<file path="src/rtl/cpu_ctrl_pkg.sv">
// Shared types and encodings for the multi-cycle CPU control path.
// Latency: n/a (declarations only).
// Backpressure: n/a.
package cpu_ctrl_pkg;

  localparam int DEF_OPC_W  = 4;
  localparam int DEF_FUNC_W = 9;

  // Controller states; IDLE is only ever seen while/just after reset.
  typedef enum logic [3:0] {
    S_IDLE   = 4'd0,
    S_FETCH  = 4'd1,
    S_DECODE = 4'd2,
    S_MEM_RD = 4'd3,
    S_WB_MEM = 4'd4,
    S_MEM_WR = 4'd5,
    S_JMP    = 4'd6,
    S_BRZ    = 4'd7,
    S_EX_R   = 4'd8,
    S_WB_R   = 4'd9,
    S_EX_I   = 4'd10,
    S_WB_I   = 4'd11,
    S_HALT   = 4'd12
  } state_t;

  // Opcodes (IR[15:12])
  localparam logic [3:0] OP_LOAD  = 4'b0000;
  localparam logic [3:0] OP_STORE = 4'b0001;
  localparam logic [3:0] OP_JUMP  = 4'b0010;
  localparam logic [3:0] OP_HALT  = 4'b0011;
  localparam logic [3:0] OP_BRZ   = 4'b0100;
  localparam logic [3:0] OP_RTYPE = 4'b1000;
  localparam logic [3:0] OP_ADDI  = 4'b1100;
  localparam logic [3:0] OP_SUBI  = 4'b1101;
  localparam logic [3:0] OP_ANDI  = 4'b1110;
  localparam logic [3:0] OP_ORI   = 4'b1111;

  // R-type func bit positions (one-hot, lowest set bit wins)
  localparam int FN_MOVETO   = 0;
  localparam int FN_MOVEFROM = 1;
  localparam int FN_ADD      = 2;
  localparam int FN_SUB      = 3;
  localparam int FN_AND      = 4;
  localparam int FN_OR       = 5;
  localparam int FN_NOT      = 6;
  localparam int FN_NOP      = 7;
  localparam int FN_RSVD     = 8;

  // ALU operation codes; 3'b111 is reserved and never driven
  localparam logic [2:0] ALU_ADD    = 3'b000;
  localparam logic [2:0] ALU_SUB    = 3'b001;
  localparam logic [2:0] ALU_AND    = 3'b010;
  localparam logic [2:0] ALU_OR     = 3'b011;
  localparam logic [2:0] ALU_NOT    = 3'b100;
  localparam logic [2:0] ALU_PASS_A = 3'b101;
  localparam logic [2:0] ALU_PASS_B = 3'b110;

  // ALU B-operand and PC source selects
  localparam logic [1:0] SRCB_B     = 2'b00;
  localparam logic [1:0] SRCB_ONE   = 2'b01;
  localparam logic [1:0] SRCB_IMM   = 2'b10;
  localparam logic [1:0] PCSRC_ALU  = 2'b00;
  localparam logic [1:0] PCSRC_JMP  = 2'b01;
  localparam logic [1:0] PCSRC_BR   = 2'b10;

  // Full set of datapath controls, held in one register bank
  typedef struct packed {
    logic       pc_write;
    logic       branch;
    logic       iord;
    logic       ir_write;
    logic       reg_dst;
    logic       move_to;
    logic       data_from_mem;
    logic       no_op;
    logic       reg_write;
    logic       alu_src_a;
    logic [1:0] alu_src_b;
    logic [2:0] alu_opc;
    logic [1:0] pc_src;
    logic       mem_read;
    logic       mem_write;
    logic       halted;
  } ctrl_t;

  // Immediate-class ALU op comes straight from the low opcode bits
  function automatic logic [2:0] imm_aluop(input logic [1:0] sel);
    logic [2:0] op;
    case (sel)
      2'b00:   op = ALU_ADD;
      2'b01:   op = ALU_SUB;
      2'b10:   op = ALU_AND;
      default: op = ALU_OR;
    endcase
    return op;
  endfunction

endpackage

</file>
<file path="src/rtl/func_alu_decoder.sv">
// Decodes R-type func into ALU op plus MOVETO / NOP flags.
// Latency: combinational, zero cycles.
// Backpressure: none; pure function of the input.
module func_alu_decoder
  import cpu_ctrl_pkg::*;
#(
  parameter int FUNC_W = DEF_FUNC_W
) (
  input  logic [FUNC_W-1:0] i_func,
  output logic [2:0]        o_alu_opc,
  output logic              o_is_moveto,
  output logic              o_is_nop
);

  // Priority chain: the lowest set func bit selects the operation
  always_comb begin
    o_alu_opc   = ALU_ADD;
    o_is_moveto = 1'b0;
    o_is_nop    = 1'b0;
    if (i_func[FN_MOVETO]) begin
      o_alu_opc   = ALU_PASS_B;
      o_is_moveto = 1'b1;
    end else if (i_func[FN_MOVEFROM]) begin
      o_alu_opc = ALU_PASS_A;
    end else if (i_func[FN_ADD]) begin
      o_alu_opc = ALU_ADD;
    end else if (i_func[FN_SUB]) begin
      o_alu_opc = ALU_SUB;
    end else if (i_func[FN_AND]) begin
      o_alu_opc = ALU_AND;
    end else if (i_func[FN_OR]) begin
      o_alu_opc = ALU_OR;
    end else if (i_func[FN_NOT]) begin
      o_alu_opc = ALU_NOT;
    end else if (i_func[FN_NOP] || i_func[FN_RSVD]) begin
      // Architected NOP, and the reserved top bit behaves the same way
      o_is_nop = 1'b1;
    end else begin
      // An all-zero func has no operation to perform
      o_is_nop = 1'b1;
    end
  end

endmodule

</file>
<file path="src/rtl/multicycle_controller.sv">
// Control FSM sequencing FETCH/DECODE/EXECUTE/WRITEBACK for the multi-cycle datapath.
// Latency: outputs are registered and valid for the whole state they belong to; 2-4 cycles per instruction.
// Backpressure: none; advances every clock, HALT is left only through reset.
module multicycle_controller
  import cpu_ctrl_pkg::*;
#(
  parameter int OPC_W  = DEF_OPC_W,
  parameter int FUNC_W = DEF_FUNC_W
) (
  input  logic              clk,
  input  logic              rst,
  input  logic [OPC_W-1:0]  opcode,
  input  logic [FUNC_W-1:0] func,
  output logic              PcWrite,
  output logic              branch,
  output logic              IorD,
  output logic              IRWrite,
  output logic              regDst,
  output logic              moveTo,
  output logic              dataFromMem,
  output logic              noOp,
  output logic              regWrite,
  output logic              ALUSrcA,
  output logic [1:0]        ALUSrcB,
  output logic [2:0]        ALUopc,
  output logic [1:0]        PcSrc,
  output logic              memRead,
  output logic              memWrite,
  output logic              halted
);

  state_t     r_state;
  ctrl_t      r_ctrl;
  state_t     w_next_state;
  ctrl_t      w_next_ctrl;
  logic [2:0] w_dec_opc;
  logic       w_dec_moveto;
  logic       w_dec_nop;

  func_alu_decoder #(
    .FUNC_W (FUNC_W)
  ) u_func_dec (
    .i_func      (func),
    .o_alu_opc   (w_dec_opc),
    .o_is_moveto (w_dec_moveto),
    .o_is_nop    (w_dec_nop)
  );

  // Successor state; opcode is only consulted in DECODE where IR is stable
  function automatic state_t next_state(input state_t s, input logic [OPC_W-1:0] opc);
    state_t n;
    case (s)
      S_IDLE:   n = S_FETCH;
      S_FETCH:  n = S_DECODE;
      S_DECODE: begin
        case (opc)
          OP_LOAD:  n = S_MEM_RD;
          OP_STORE: n = S_MEM_WR;
          OP_JUMP:  n = S_JMP;
          OP_HALT:  n = S_HALT;
          OP_BRZ:   n = S_BRZ;
          OP_RTYPE: n = S_EX_R;
          OP_ADDI, OP_SUBI, OP_ANDI, OP_ORI: n = S_EX_I;
          default:  n = S_FETCH;
        endcase
      end
      S_MEM_RD: n = S_WB_MEM;
      S_EX_R:   n = S_WB_R;
      S_EX_I:   n = S_WB_I;
      S_HALT:   n = S_HALT;
      default:  n = S_FETCH;
    endcase
    return n;
  endfunction

  // Control word for a state; EX_R/WB_R also depend on the decoded func
  function automatic ctrl_t ctrl_for(input state_t s, input logic [1:0] imm_sel,
                                     input logic [2:0] r_op, input logic is_mt,
                                     input logic is_nop);
    ctrl_t c;
    c = '0;
    case (s)
      S_FETCH: begin
        c.mem_read  = 1'b1;
        c.ir_write  = 1'b1;
        c.alu_src_a = 1'b1;
        c.alu_src_b = SRCB_ONE;
        c.alu_opc   = ALU_ADD;
        c.pc_src    = PCSRC_ALU;
        c.pc_write  = 1'b1;
      end
      S_MEM_RD: begin
        c.mem_read = 1'b1;
        c.iord     = 1'b1;
      end
      S_WB_MEM: begin
        c.data_from_mem = 1'b1;
        c.reg_write     = 1'b1;
      end
      S_MEM_WR: begin
        c.mem_write = 1'b1;
        c.iord      = 1'b1;
      end
      S_JMP: begin
        c.pc_src   = PCSRC_JMP;
        c.pc_write = 1'b1;
      end
      S_BRZ: begin
        // PC loads only when the datapath reports zero on the SUB
        c.alu_src_b = SRCB_B;
        c.alu_opc   = ALU_SUB;
        c.branch    = 1'b1;
        c.pc_src    = PCSRC_BR;
      end
      S_EX_R: begin
        c.alu_src_b = SRCB_B;
        c.alu_opc   = r_op;
      end
      S_WB_R: begin
        c.reg_write = 1'b1;
        c.move_to   = is_mt;
        c.no_op     = is_nop;
      end
      S_EX_I: begin
        c.alu_src_b = SRCB_IMM;
        c.alu_opc   = imm_aluop(imm_sel);
      end
      S_WB_I: begin
        c.reg_write = 1'b1;
      end
      S_HALT: begin
        c.halted = 1'b1;
      end
      default: ;
    endcase
    return c;
  endfunction

  assign w_next_state = next_state(r_state, opcode);
  assign w_next_ctrl  = ctrl_for(w_next_state, opcode[1:0], w_dec_opc,
                                 w_dec_moveto, w_dec_nop);

  // State and control word registered together so outputs line up with state;
  // reset clears both at once, which kills any in-flight writeback
  always_ff @(posedge clk or negedge rst) begin
    if (!rst) begin
      r_state <= S_IDLE;
      r_ctrl  <= '0;
    end else begin
      r_state <= w_next_state;
      r_ctrl  <= w_next_ctrl;
    end
  end

  assign PcWrite     = r_ctrl.pc_write;
  assign branch      = r_ctrl.branch;
  assign IorD        = r_ctrl.iord;
  assign IRWrite     = r_ctrl.ir_write;
  assign regDst      = r_ctrl.reg_dst;
  assign moveTo      = r_ctrl.move_to;
  assign dataFromMem = r_ctrl.data_from_mem;
  assign noOp        = r_ctrl.no_op;
  assign regWrite    = r_ctrl.reg_write;
  assign ALUSrcA     = r_ctrl.alu_src_a;
  assign ALUSrcB     = r_ctrl.alu_src_b;
  assign ALUopc      = r_ctrl.alu_opc;
  assign PcSrc       = r_ctrl.pc_src;
  assign memRead     = r_ctrl.mem_read;
  assign memWrite    = r_ctrl.mem_write;
  assign halted      = r_ctrl.halted;

endmodule

</file>
<file path="config.mk">
export PLATFORM = asap7
export DESIGN_NAME = multicycle_controller
export DESIGN_NICKNAME = d
export VERILOG_FILES = /design/src/rtl/cpu_ctrl_pkg.sv /design/src/rtl/func_alu_decoder.sv /design/src/rtl/multicycle_controller.sv
export SDC_FILE = /design/constraint.sdc
export NUM_CORES = 1
export LEC_CHECK = 0
export ABC_AREA = 1
export BUFFER_PORTS_ARGS = -buffer_cell BUFx4_ASAP7_75t_R
export CAP_MARGIN = 20
export CORE_MARGIN = 1
export CORE_UTILIZATION = 36
export CORNER = BC
export DETAILED_ROUTE_END_ITERATION = 10
export PLACE_DENSITY = 0.66
export SYNTH_ARGS = -nofsm -noshare
export SYNTH_HDL_FRONTEND = slang
export SYNTH_HIERARCHICAL = 1
export SYNTH_MINIMUM_KEEP_SIZE = 0
export SYNTH_SLANG_ARGS = --single-unit
</file>
<file path="constraint.sdc">
# times in ps, capacitances in fF
create_clock -name clk -period 185 [get_ports clk]
set_input_delay 9.25 -clock clk [delete_from_list [all_inputs] [get_ports clk]]
set_output_delay 9.25 -clock clk [all_outputs]
set_load 5 [all_outputs]
</file>
; ---- Word-level counts from Yosys, hierarchy flattened
; Memory sizes are Yosys's and may differ from the RTL's.
; Index checks and enable logic that the tools add are counted.
[word_totals]
romBits = 64
out_inout_bits = 20
n_memories = 1
ff_bits = 22
in_bits = 15
word_cells = 70
[op_classes]
reduce_logical = 5
n_eq_ne = 19
mux = 30
[memory_table]
columns = name, words, word_bits, rd, rd_ports_with_merged_regs, wr, line_no
row1 = (name not given), 16, 4, 1, 0, 0, multicycle_controller.sv:56  ; case (opc)
[ops]
columns = operator, count
row1 = == test 4 bit (second input constant), 8
row2 = one-hot mux 4 bit (6 select lines), 1
row3 = two-way mux 3 bit, 7
row4 = one-hot mux 5 bit (4 select lines), 1
row5 = two-way mux 1 bit, 19
row6 = == test 4 x 3 -> 1 bit (second input constant), 4
row7 = == test 4 x 2 -> 1 bit (second input constant), 3
row8 = == test 4 x 1 -> 1 bit (second input constant), 2
row9 = one-hot mux 2 bit (3 select lines), 1
row10 = OR reduction 2 bit, 3
row11 = one-hot mux 2 bit (2 select lines), 1
row12 = OR reduction 3 bit, 1
row13 = == test 2 x 1 -> 1 bit (second input constant), 1
row14 = == test 2 bit (second input constant), 1
row15 = zero test 2 bit, 1

; ---- Depth between registers and ports, before layout
; Gate-level depths: netlist of run 1.
[logic_depth]
depth_word = 8
mapped_depth = 11
mapped_depth_nobuf = 10

; ---- Cells and area by module
; The synthesis of run 1 kept the hierarchy.
[by_module_without_submodules]
columns = module, seq_area_each_um2, n_inst, cells_each, area_each_um2
row1 = multicycle_controller, 7.582, 1, 121, 17.467
row2 = func_alu_decoder, 0.000, 1, 17, 1.458

; ---- Worst setup path before layout of run 1
; Ideal clock, no wire load.
[synth_timing]
path_type = reg2reg
start = register r_state[3]
end = register r_ctrl, in the netlist ALUopc[0]
synth_period_minus_slack_ps = 205.9
arrival_time_ps = 190.9
path_stages_with_launch = 10
setup_time_ps = 14.9
slack_ps = -20.9
path_cell_list = DFFASRHQNx1 NAND2x2 INVx3 NAND2x2 OAI21x1 AOI21x1 NAND2x2 INVx1 NAND3x1 NAND2x2
[synth_rtl]
columns = item, line_no
row1 = "start, declared", multicycle_controller.sv:32  ; state_t r_state;
row2 = "start signal, assigned", multicycle_controller.sv:150  ; r_state <= w_next_state;
row3 = "end signal, assigned", multicycle_controller.sv:151  ; r_ctrl <= w_next_ctrl;
row4 = "end, declared", multicycle_controller.sv:33  ; ctrl_t r_ctrl;

==> flow_summary.ini, run 1 <==
[run_status]
failed_checks = negative setup slack
status = complete, but fails checks

[placed_design]
hpwl_um = 244
dpl-instance-area_um2 = 25.4
io_buffers = 31
place_inst = 249
gp_congestion = 0.478

[clocking]
clk_pin_slew_ps = 27
cts_sinks = 20
clk_latency_ps = 34
root_buffer = BUFx2
clk_path_buf_depth = 2
cts_buffers = 3
cts_tree = built
htree_levels = 1

[pwr]
power_mw = 1.07
power.leakage_nw = 14.6
power_density_nw_per_um2 = 40200
peakVddDrop_uv = 7340

[route]
drtIter0Drc = 7
routed_wl_um = 277
wl_per_cell_um = 1.05
drtAntennaViolNets = 0
dr.pass1.iters = 2
drt-vias-per-instance = 4.55
route.detailed.drc = 0
vias = 1201

[global_routing]
use_m4_pct = 1.13
grt_pass1_wl_um = 503
grt_use_m3_pct = 9.21
grt_pass1_vias = 1233
grt_max_degree = 21
grt_usage_pct = 4.48
busiest_layer = M3
overflow = 0
grt_use_m2_pct = 9.11

[layout]
area_delta_synth_final_pct = 40.3
final_core_util_pct = 52.7
fin_area_um2 = 26.6
antenna_cells = 0
fill_cells = 253
final_nets = 228
multi_input_area_um2 = 9.07
stdcell_count = 264
regArea_um2 = 7.58
drive_gt1_share_pct = 44.8

[sta]
setup_viol = 7
fin_crit_ps = 192
rsz0062_at_grt = true
setup_ws_ps = -7.35
fin_skew_ps = 2.43
slew_violations = 0
relSlewSlack_pct = 78.7
fmax_mhz = 5200
tightestPinTransition_ps = 68.3
period_share_pct = 104
timing.final.hold_violations = 0

[floorplan]
die_w_um = 9.25
coreArea_um2 = 50.4
initial_core_util_pct = 37.5
rows = 26
die-area_um2 = 85.6
num_io_pins = 35
die_h_um = 9.25

[synth]
synth-main-ff-cell = DFFASRHQNx1
seq_area_frac_synth_pct = 40.1
synthArstFlopShare_pct = 100
netlist_area_um2 = 18.9
yosysWarningCount = 33
ys_ff_latch = 20
synth_cell_types = 26
syn_avg_cell_area_um2 = 0.137
synth_cells = 138

[setup_path]
endpoint_kind = register
worstSetupStartpointType = register
critical_path_arrival_ps = 215
required_ps = 208
worst-path-max-fanout = 3
crit_type = register to register

[job]
drv_cap = 0

[worst_hold_path]
holdCritPathClass = primary input to register
cells in the final DEF, fill, tap and decap left out:
cell type and count:
AND2x2 2, AND2x4 1, AND3x1 3, AND3x4 1, AO21x1 1, AOI21x1 4, BUFx2 10, BUFx3 17
BUFx4 31, BUFx6f 2, DFFASRHQNx1 20, INVx1 28, INVx2 4, INVx3 3, INVx6 1, NAND2x1 11
NAND2x2 14, NAND3x1 2, NAND3x2 1, NOR2x1 10, NOR2x2 6, NOR3x1 2, OAI21x1 14, OAI22x1 1
OR3x2 1, TIEHIx1 20, TIELOx1 1, XOR2x2 1
cell families after synthesis:
logic type      count (synthesis)  share of synthesized area (%)
compound gates                 20                           12.3
xor+xnor                        1                          0.847
simple gates                   54                           34.7
flops                          20                           40.1
other cells                     2                          0.462
buf+inv                        41                           11.6
per-stage QoR:
step / worst slack [ps] / hold slack [ps] / setup TNS, ps
after floorplan: -12.1 / -7.65 / -37.8
after global placement: -3.33 / 17.0 / -10.1
after detailed placement: -4.18 / 18.1 / -12.1
after CTS: -7.09 / 0.999 / -32.0
after global routing: -15.8 / 0.645 / -108
final: -7.35 / 1.83 / -30.6
where the power goes:
| group | internal [mW] | leakage [nW] | switching (mW) |
|---|---|---|---|
| sequential | 0.197 | 2.10 | 0.0282 |
| clock | 0.0252 | 0.179 | 0.0530 |
| combinational | 0.316 | 12.3 | 0.448 |
cell usage after synthesis, types with 2 or more instances:
cell type | n | area share (%)
INVx1 | 30 | 6.9
NAND3x1 | 2 | 1.7
OAI21x1 | 14 | 8.6
DFFASRHQNx1 | 20 | 40
AND3x1 | 3 | 1.4
NOR2x1 | 10 | 4.6
BUFx2 | 5 | 1.9
NAND2x2 | 14 | 11
NOR2x2 | 6 | 4.6
AND2x2 | 2 | 0.92
INVx2 | 3 | 0.92
AOI21x1 | 4 | 2.5
NOR3x1 | 2 | 1.7
NAND2x1 | 11 | 5.1
layout make-up:
class | count | share of cell area (%)
Clock buffer | 3 | 0.824
Sequential cell | 20 | 28.6
Clock inverter | 1 | 0.275
Tap cell | 52 | 5.71
Tie cell | 21 | 3.46
Multi-Input combinational cell | 75 | 34.2
Inverter | 35 | 6.48
Timing Repair Buffer | 57 | 20.5
per-layer routing:
metal / routed length, um / part of all wire (%)
M7: 0 / 0
M6: 0 / 0
M5: 14 / 5.1
M3: 139 / 50
M2: 108 / 39
M4: 15 / 5.4
worst max-delay path, cell delays in order, from the launching register on:
cell and delay (ps):
DFFASRHQNx1 54, BUFx6f 18, NOR2x1 10, NAND2x2 16
OAI21x1 15, AOI21x1 22, NAND2x2 12, INVx2 11
NAND3x1 11, NAND2x2 10
state kept, by name (all words and copies together), names as in the netlist:
signal,cells
r_state,4
ALUopc,3
ALUSrcB,1
halted,1
memRead,1
dataFromMem,1
noOp,1
PcWrite,1
IorD,1
regWrite,1
PcSrc,2
moveTo,1
ALUSrcA,1
memWrite,1
final timing paths:
path                       startpoint          to  slack [ps]  cells past startpoint
setup reg to reg           r_state[2]   ALUopc[0]          -7                      9
setup / recovery           r_state[2]   ALUopc[0]          -7                      9
min in group asynchronous         rst  r_state[2]           5                      3
hold / removal                func[0]      moveTo           2                      3
max in group asynchronous         rst   ALUopc[1]         162                      3
hold reg to reg            r_state[1]    regWrite          67                      2
what timing repair did:
item / CTS / global route
endpoints found under the setup margin: 10 / 10
pin swaps: 1 / 0
resized for setup: 0 / 1
hold buffers: 7 / 0
setup buffers: 3 / 1
endpoints found under the hold margin: 25 / 0
No activity file was read; power rests on OpenSTA's default activity.
==> run 2: changes to the inputs <==
--- a/config.mk
+++ b/config.mk
@@ -12,6 +12,7 @@
 export CORE_UTILIZATION = 36
 export CORNER = BC
 export DETAILED_ROUTE_END_ITERATION = 10
+export HOLD_SLACK_MARGIN = 5.0
 export PLACE_DENSITY = 0.66
 export SYNTH_ARGS = -nofsm -noshare
 export SYNTH_HDL_FRONTEND = slang
==> run 2 against run 1 <==
Against the previous run: the run still ends with negative setup slack unresolved; clock power is essentially flat; count of clock-buffer cells in the layout stayed put; sequential power hardly changed; clock skew about the same; die area did not move; sequential cell count unchanged; global-route usage is essentially flat; maximum frequency hardly changed; power increased by 0.13%; wire length rose by 0.36%; setup slack about the same; largest power group unchanged.
==> flow_summary.ini, run 2 (synthesis gave the netlist of run 1 again) <==
[pwr]
power_switching_mw = 0.529
intPower_mw = 0.539
power_mw = 1.07
clockPowerShare_pct = 7.3
power.leakage_nw = 14.8
peakVddDrop_uv = 7340
p_sw_share_pct = 49.6
p_seq_share_pct = 21.1
power_density_nw_per_um2 = 39900
pwr-share-comb_pct = 71.6

[worst_hold_path]
holdCritPathClass = primary input to asynchronous set/reset pin

[route]
drtAntennaViolNets = 0
drt-vias-per-instance = 4.54
wl_per_cell_um = 1.04
drtIter0Drc = 7
dr.pass1.iters = 2
vias = 1211
route.detailed.drc = 0
routed_wl_um = 278

[layout]
final_nets = 231
drive_gt1_share_pct = 45.6
final_common_cell = BUFx4
antenna_cells = 0
largest_register = r_state
fin_area_um2 = 26.8
largest_reg_flops = 4
area_delta_synth_final_pct = 41.4
layout_common_cells = BUFx4, INVx1, DFFASRHQNx1, TIEHIx1, BUFx3

[job]
drv_cap = 0

[placed_design]
io_buffers = 31
gp_congestion = 0.478
dpl-instance-area_um2 = 25.4
hpwl_um = 244

[global_routing]
grt_usage_pct = 4.51
grt_pass1_wl_um = 507
overflow = 0
grt_pass1_vias = 1243
grt_max_degree = 21

[sta]
timing.final.hold_violations = 0
tightestPinTransition_ps = 68.3
period_share_pct = 104
setup_ws_ps = -7.35
fin_crit_ps = 192
setup_viol = 7
relSlewSlack_pct = 78.6
rsz0062_at_grt = true
fmax_mhz = 5200
fin_skew_ps = 2.42
slew_violations = 0

[setup_path]
crit_slowest_cell = DFFASRHQNx1
worstSetupStartpointType = register
max_stage_delay_ps = 54
worst-path-max-fanout = 3
cp_cell_sequence = BUFx6f -> NOR2x1 -> NAND2x2 -> OAI21x1 -> AOI21x1 -> NAND2x2 -> INVx2 -> NAND3x1 -> NAND2x2
worst_path_dominant_cell_family = simple AND/OR/NAND/NOR gates
cp_num_buf_inv = 2
endpoint_kind = register
crit_type = register to register
path_common_cell = NAND2x2
critical_path_arrival_ps = 215
required_ps = 208

[clocking]
cts_tree = built
clk_pin_slew_ps = 26
htree_levels = 1
cts_buffers = 3
root_buffer = BUFx2
cts_sinks = 20
clk_latency_ps = 34
clk_path_buf_depth = 2

[floorplan]
coreArea_um2 = 50.4
initial_core_util_pct = 37.5
num_io_pins = 35
die_h_um = 9.25
die-area_um2 = 85.6
rows = 26
die_w_um = 9.25

[run_status]
status = complete, but fails checks
failed_checks = negative setup slack
## run 2: cell count changes in the layout (fill, tap and decap cells not counted)
cell   change
BUFx2      +3
## run 2: final cells by class
| cell class | instances | area (um^2) |
|---|---|---|
| well taps | 52 | 1.52 |
| clock inverters | 1 | 0.0729 |
| inverters | 35 | 1.72 |
| flip-flops and latches | 20 | 7.58 |
| multi-input cells | 75 | 9.07 |
| clock buffers | 3 | 0.219 |
| fillers | 252 | 23.6 |
| tie cells | 21 | 0.919 |
| repair buffers | 60 | 5.67 |
## run 2: worst min-delay path, stage by stage
cell,delay [ps]
BUFx2,10
BUFx4,16
BUFx2,31
## run 2: per-layer routing
metal / global-route usage (%) / up-vias / wire, um
M7: 0 / - / 0
M6: 0 / 0 / 0
M5: 2.37 / 0 / 13
M4: 1.04 / 14 / 14
M3: 9.28 / 53 / 140
M2: 9.29 / 610 / 109
M1: - / 534 / -
## run 2: repair_timing
item,in CTS,in global routing
endpoints found under the setup margin,10,10
hold buffers,10,0
pin swaps,1,0
endpoints found under the hold margin,26,0
setup buffers,3,1
resized for setup,0,1
## run 2: path summary, 6_finish.rpt
path	startpoint	endpoint	slack (ps)	cells past startpoint
min	rst	r_state[2]	5	3
max reg2reg	r_state[2]	ALUopc[0]	-7	9
max in group asynchronous	rst	ALUopc[1]	162	3
min in group clk	func[2]	ALUopc[2]	6	4
min reg2reg	r_state[1]	regWrite	67	2
max	r_state[2]	ALUopc[0]	-7	9
## run 2: power by group through the flow
| stage | combinational, mW | sequential, mW | clock (mW) |
|---|---|---|---|
| 2_1_floorplan | 0.543 | 0.236 | 0 |
| 3_3_place_gp | 0.743 | 0.230 | 0 |
| 3_5_place_dp | 0.745 | 0.230 | 0 |
| 4_1_cts | 0.768 | 0.225 | 0.0793 |
| 5_1_grt | 0.797 | 0.228 | 0.0838 |
| 6_report | 0.765 | 0.225 | 0.0782 |
## run 2: metrics by stage
step	utilization (%)	std cells	hold WS, ps	setup WS [ps]	TNS [ps]
3_5_place_dp	50.3	249	18.1	-4.18	-12.1
5_1_grt	53.1	267	4.98	-15.8	-108
2_1_floorplan	-	157	-7.65	-12.1	-37.8
3_3_place_gp	50.3	249	17.0	-3.33	-10.1
6_report	53.1	267	4.68	-7.35	-30.6
4_1_cts	52.9	266	5.63	-7.09	-32.0
==> run 3: changes to the inputs <==
--- a/config.mk
+++ b/config.mk
@@ -5,7 +5,6 @@
 export SDC_FILE = /design/constraint.sdc
 export NUM_CORES = 1
 export LEC_CHECK = 0
-export ABC_AREA = 1
 export BUFFER_PORTS_ARGS = -buffer_cell BUFx4_ASAP7_75t_R
 export CAP_MARGIN = 20
 export CORE_MARGIN = 1
==> run 3 against run 2 <==
Against the previous run: the run still ends with negative setup slack unresolved; critical path depth is 3 lower; non-clock buffer count fell by 9; synthesized area decreased by 10%; maximum frequency rose by 3.4%; final area down 12%; first-iteration DRC count grew 57%; register-to-register slack better by 6 ps; largest power group is now sequential cells; highest routed layer unchanged.
==> flow_summary.ini, run 3 <==
[sta]
setup_viol = 3
slew_violations = 0
tightestPinTransition_ps = 62.8
period_share_pct = 101
rsz0062_at_grt = true
fin_crit_ps = 186
fin_skew_ps = 2.35
hold_ws_ps = 6.96
fmax_mhz = 5380
setup_tns_ps = -1.99
timing.final.hold_violations = 0
setup_ws_ps = -0.983
relSlewSlack_pct = 80.4

[setup_path]
worstSetupStartpointType = register
max_stage_delay_ps = 61
crit_path_start = r_state[3]
worst-path-max-fanout = 6
crit_slowest_cell = DFFASRHQNx1
crit_path_end = ALUopc[0]
endpoint_kind = register
r2r_start = r_state[3]
required_ps = 217
crit_type = register to register
path_common_cell = BUFx3
r2r_slack_ps = -1
reg2reg_depth = 6
crit_cells = 6
critical_path_arrival_ps = 218
timing.rr.end = ALUopc[0]
worst_path_dominant_cell_family = compound AO/OA/AOI/OAI gates
cp_cell_sequence = BUFx3 -> OA33x2 -> AO22x2 -> BUFx3 -> AND2x2 -> AO32x1
cp_num_buf_inv = 2

[synth]
post-synth-top-area-cell = DFFASRHQNx1
yosysWarningCount = 33
yosys-top-cells-count = INVx1, DFFASRHQNx1, AND3x1
synth_cell_types = 36
syn_avg_cell_area_um2 = 0.134
synth-main-ff-cell = DFFASRHQNx1
ys_ff_latch = 20
synth_top_area_share_pct = 44.7
synth_cells = 127
synthArstFlopShare_pct = 100
yosysMostFrequentCell = INVx1
netlist_area_um2 = 17.0
netlist_top_cells_area = DFFASRHQNx1, INVx1, AND3x1
seq_area_frac_synth_pct = 44.7

[layout]
fin_area_um2 = 23.7
final_common_cell = BUFx4
area_delta_synth_final_pct = 39.5
stdcell_count = 242
drive_gt1_share_pct = 45.3
layout_common_cells = BUFx4, INVx1, DFFASRHQNx1, TIEHIx1, BUFx3
largest_register = r_state
final_core_util_pct = 51.5
final_nets = 208
largest_reg_flops = 4
antenna_cells = 0
fill_cells = 265

[global_routing]
grt_use_m3_pct = 9.27
grt_usage_pct = 4.49
overflow = 0
grt_use_m2_pct = 8.86
grt_max_degree = 21
grt_pass1_vias = 1152
grt_pass1_wl_um = 462
use_m4_pct = 1.00
busiest_layer = M3

[run_status]
failed_checks = negative setup slack
status = complete, but fails checks

[pwr]
peakVddDrop_uv = 2120
power_density_nw_per_um2 = 9480
power.leakage_nw = 14.0
power_mw = 0.224

[clocking]
cts_sinks = 20
clk_pin_slew_ps = 23
root_buffer = BUFx2
cts_tree = built
cts_resized = 0
cts_buffers = 3
clk_path_buf_depth = 2
htree_levels = 1
clk_latency_ps = 33

[route]
drtAntennaViolNets = 0
drt-vias-per-instance = 5.08
dr.pass1.iters = 2
wl_per_cell_um = 1.14
drtIter0Drc = 11
route.detailed.drc = 0
vias = 1230
routed_wl_um = 277

[floorplan]
initial_core_util_pct = 36.9
die_w_um = 8.86
die_h_um = 8.86
coreArea_um2 = 45.9
num_io_pins = 35
die-area_um2 = 78.6
rows = 25

[worst_hold_path]
holdCritPathClass = primary input to asynchronous set/reset pin

[job]
drv_cap = 0

[placed_design]
place_ws_ps = -1.22
dpl-instance-area_um2 = 22.3
gp_congestion = 0.482
place_inst = 227
io_buffers = 31
hpwl_um = 238
==> run 3: worst min-delay path by stage <==
| stage | end | slack, ps | from |
|---|---|---|---|
| CTS | ALUopc[2] | 8 | rst |
| global route | ALUopc[1] | 8 | rst |
| global placement | ALUSrcB[1] | 18 | rst |
| detailed placement | ALUSrcB[1] | 18 | rst |
| finish | ALUopc[1] | 7 | rst |
| floorplan | ALUSrcA | -8 | rst |
==> run 3: per-layer routing <==
layer	part of all wire, %	wire (um)
M2	35	98
M3	50	138
M4	7.2	20
M5	7.2	20
M6	0	0
M7	0	0
==> run 3: kinds of logic after synthesis <==
kind of cell,after synthesis,synth area share [%]
other,2,0.516
AO/OA/AOI/OAI,21,15.8
AND/OR/NAND/NOR,43,24.2
buffers and inverters,41,14.7
flip-flops,20,44.7
==> run 3: report_power, final <==
part           leakage (nW)  switching [mW]  total [mW]  internal, mW
logic                  11.6          0.0203      0.0364        0.0161
registers              2.08               0      0.0943        0.0943
clock network         0.283          0.0472      0.0935        0.0463
==> run 3: cell type report <==
cell class,count,area (um^2),area share (%)
Tie cell,21,0.919,3.88
Timing Repair Buffer,51,4.96,20.9
Inverter,32,1.56,6.59
Sequential cell,20,7.58,32.0
Multi-Input combinational cell,64,6.79,28.7
Clock buffer,4,0.394,1.66
Tap cell,50,1.46,6.16
==> run 3: tightest hold or removal path: stages <==
cell	delay, ps
BUFx2	10
BUFx4	16
BUFx2	31
==> run 3: repair_timing <==
action,in CTS,in global routing
gates cloned,0,0
pin swaps,6,8
endpoints found under the setup margin,4,8
hold endpoints to repair,22,0
setup buffers,2,4
hold buffers,5,0
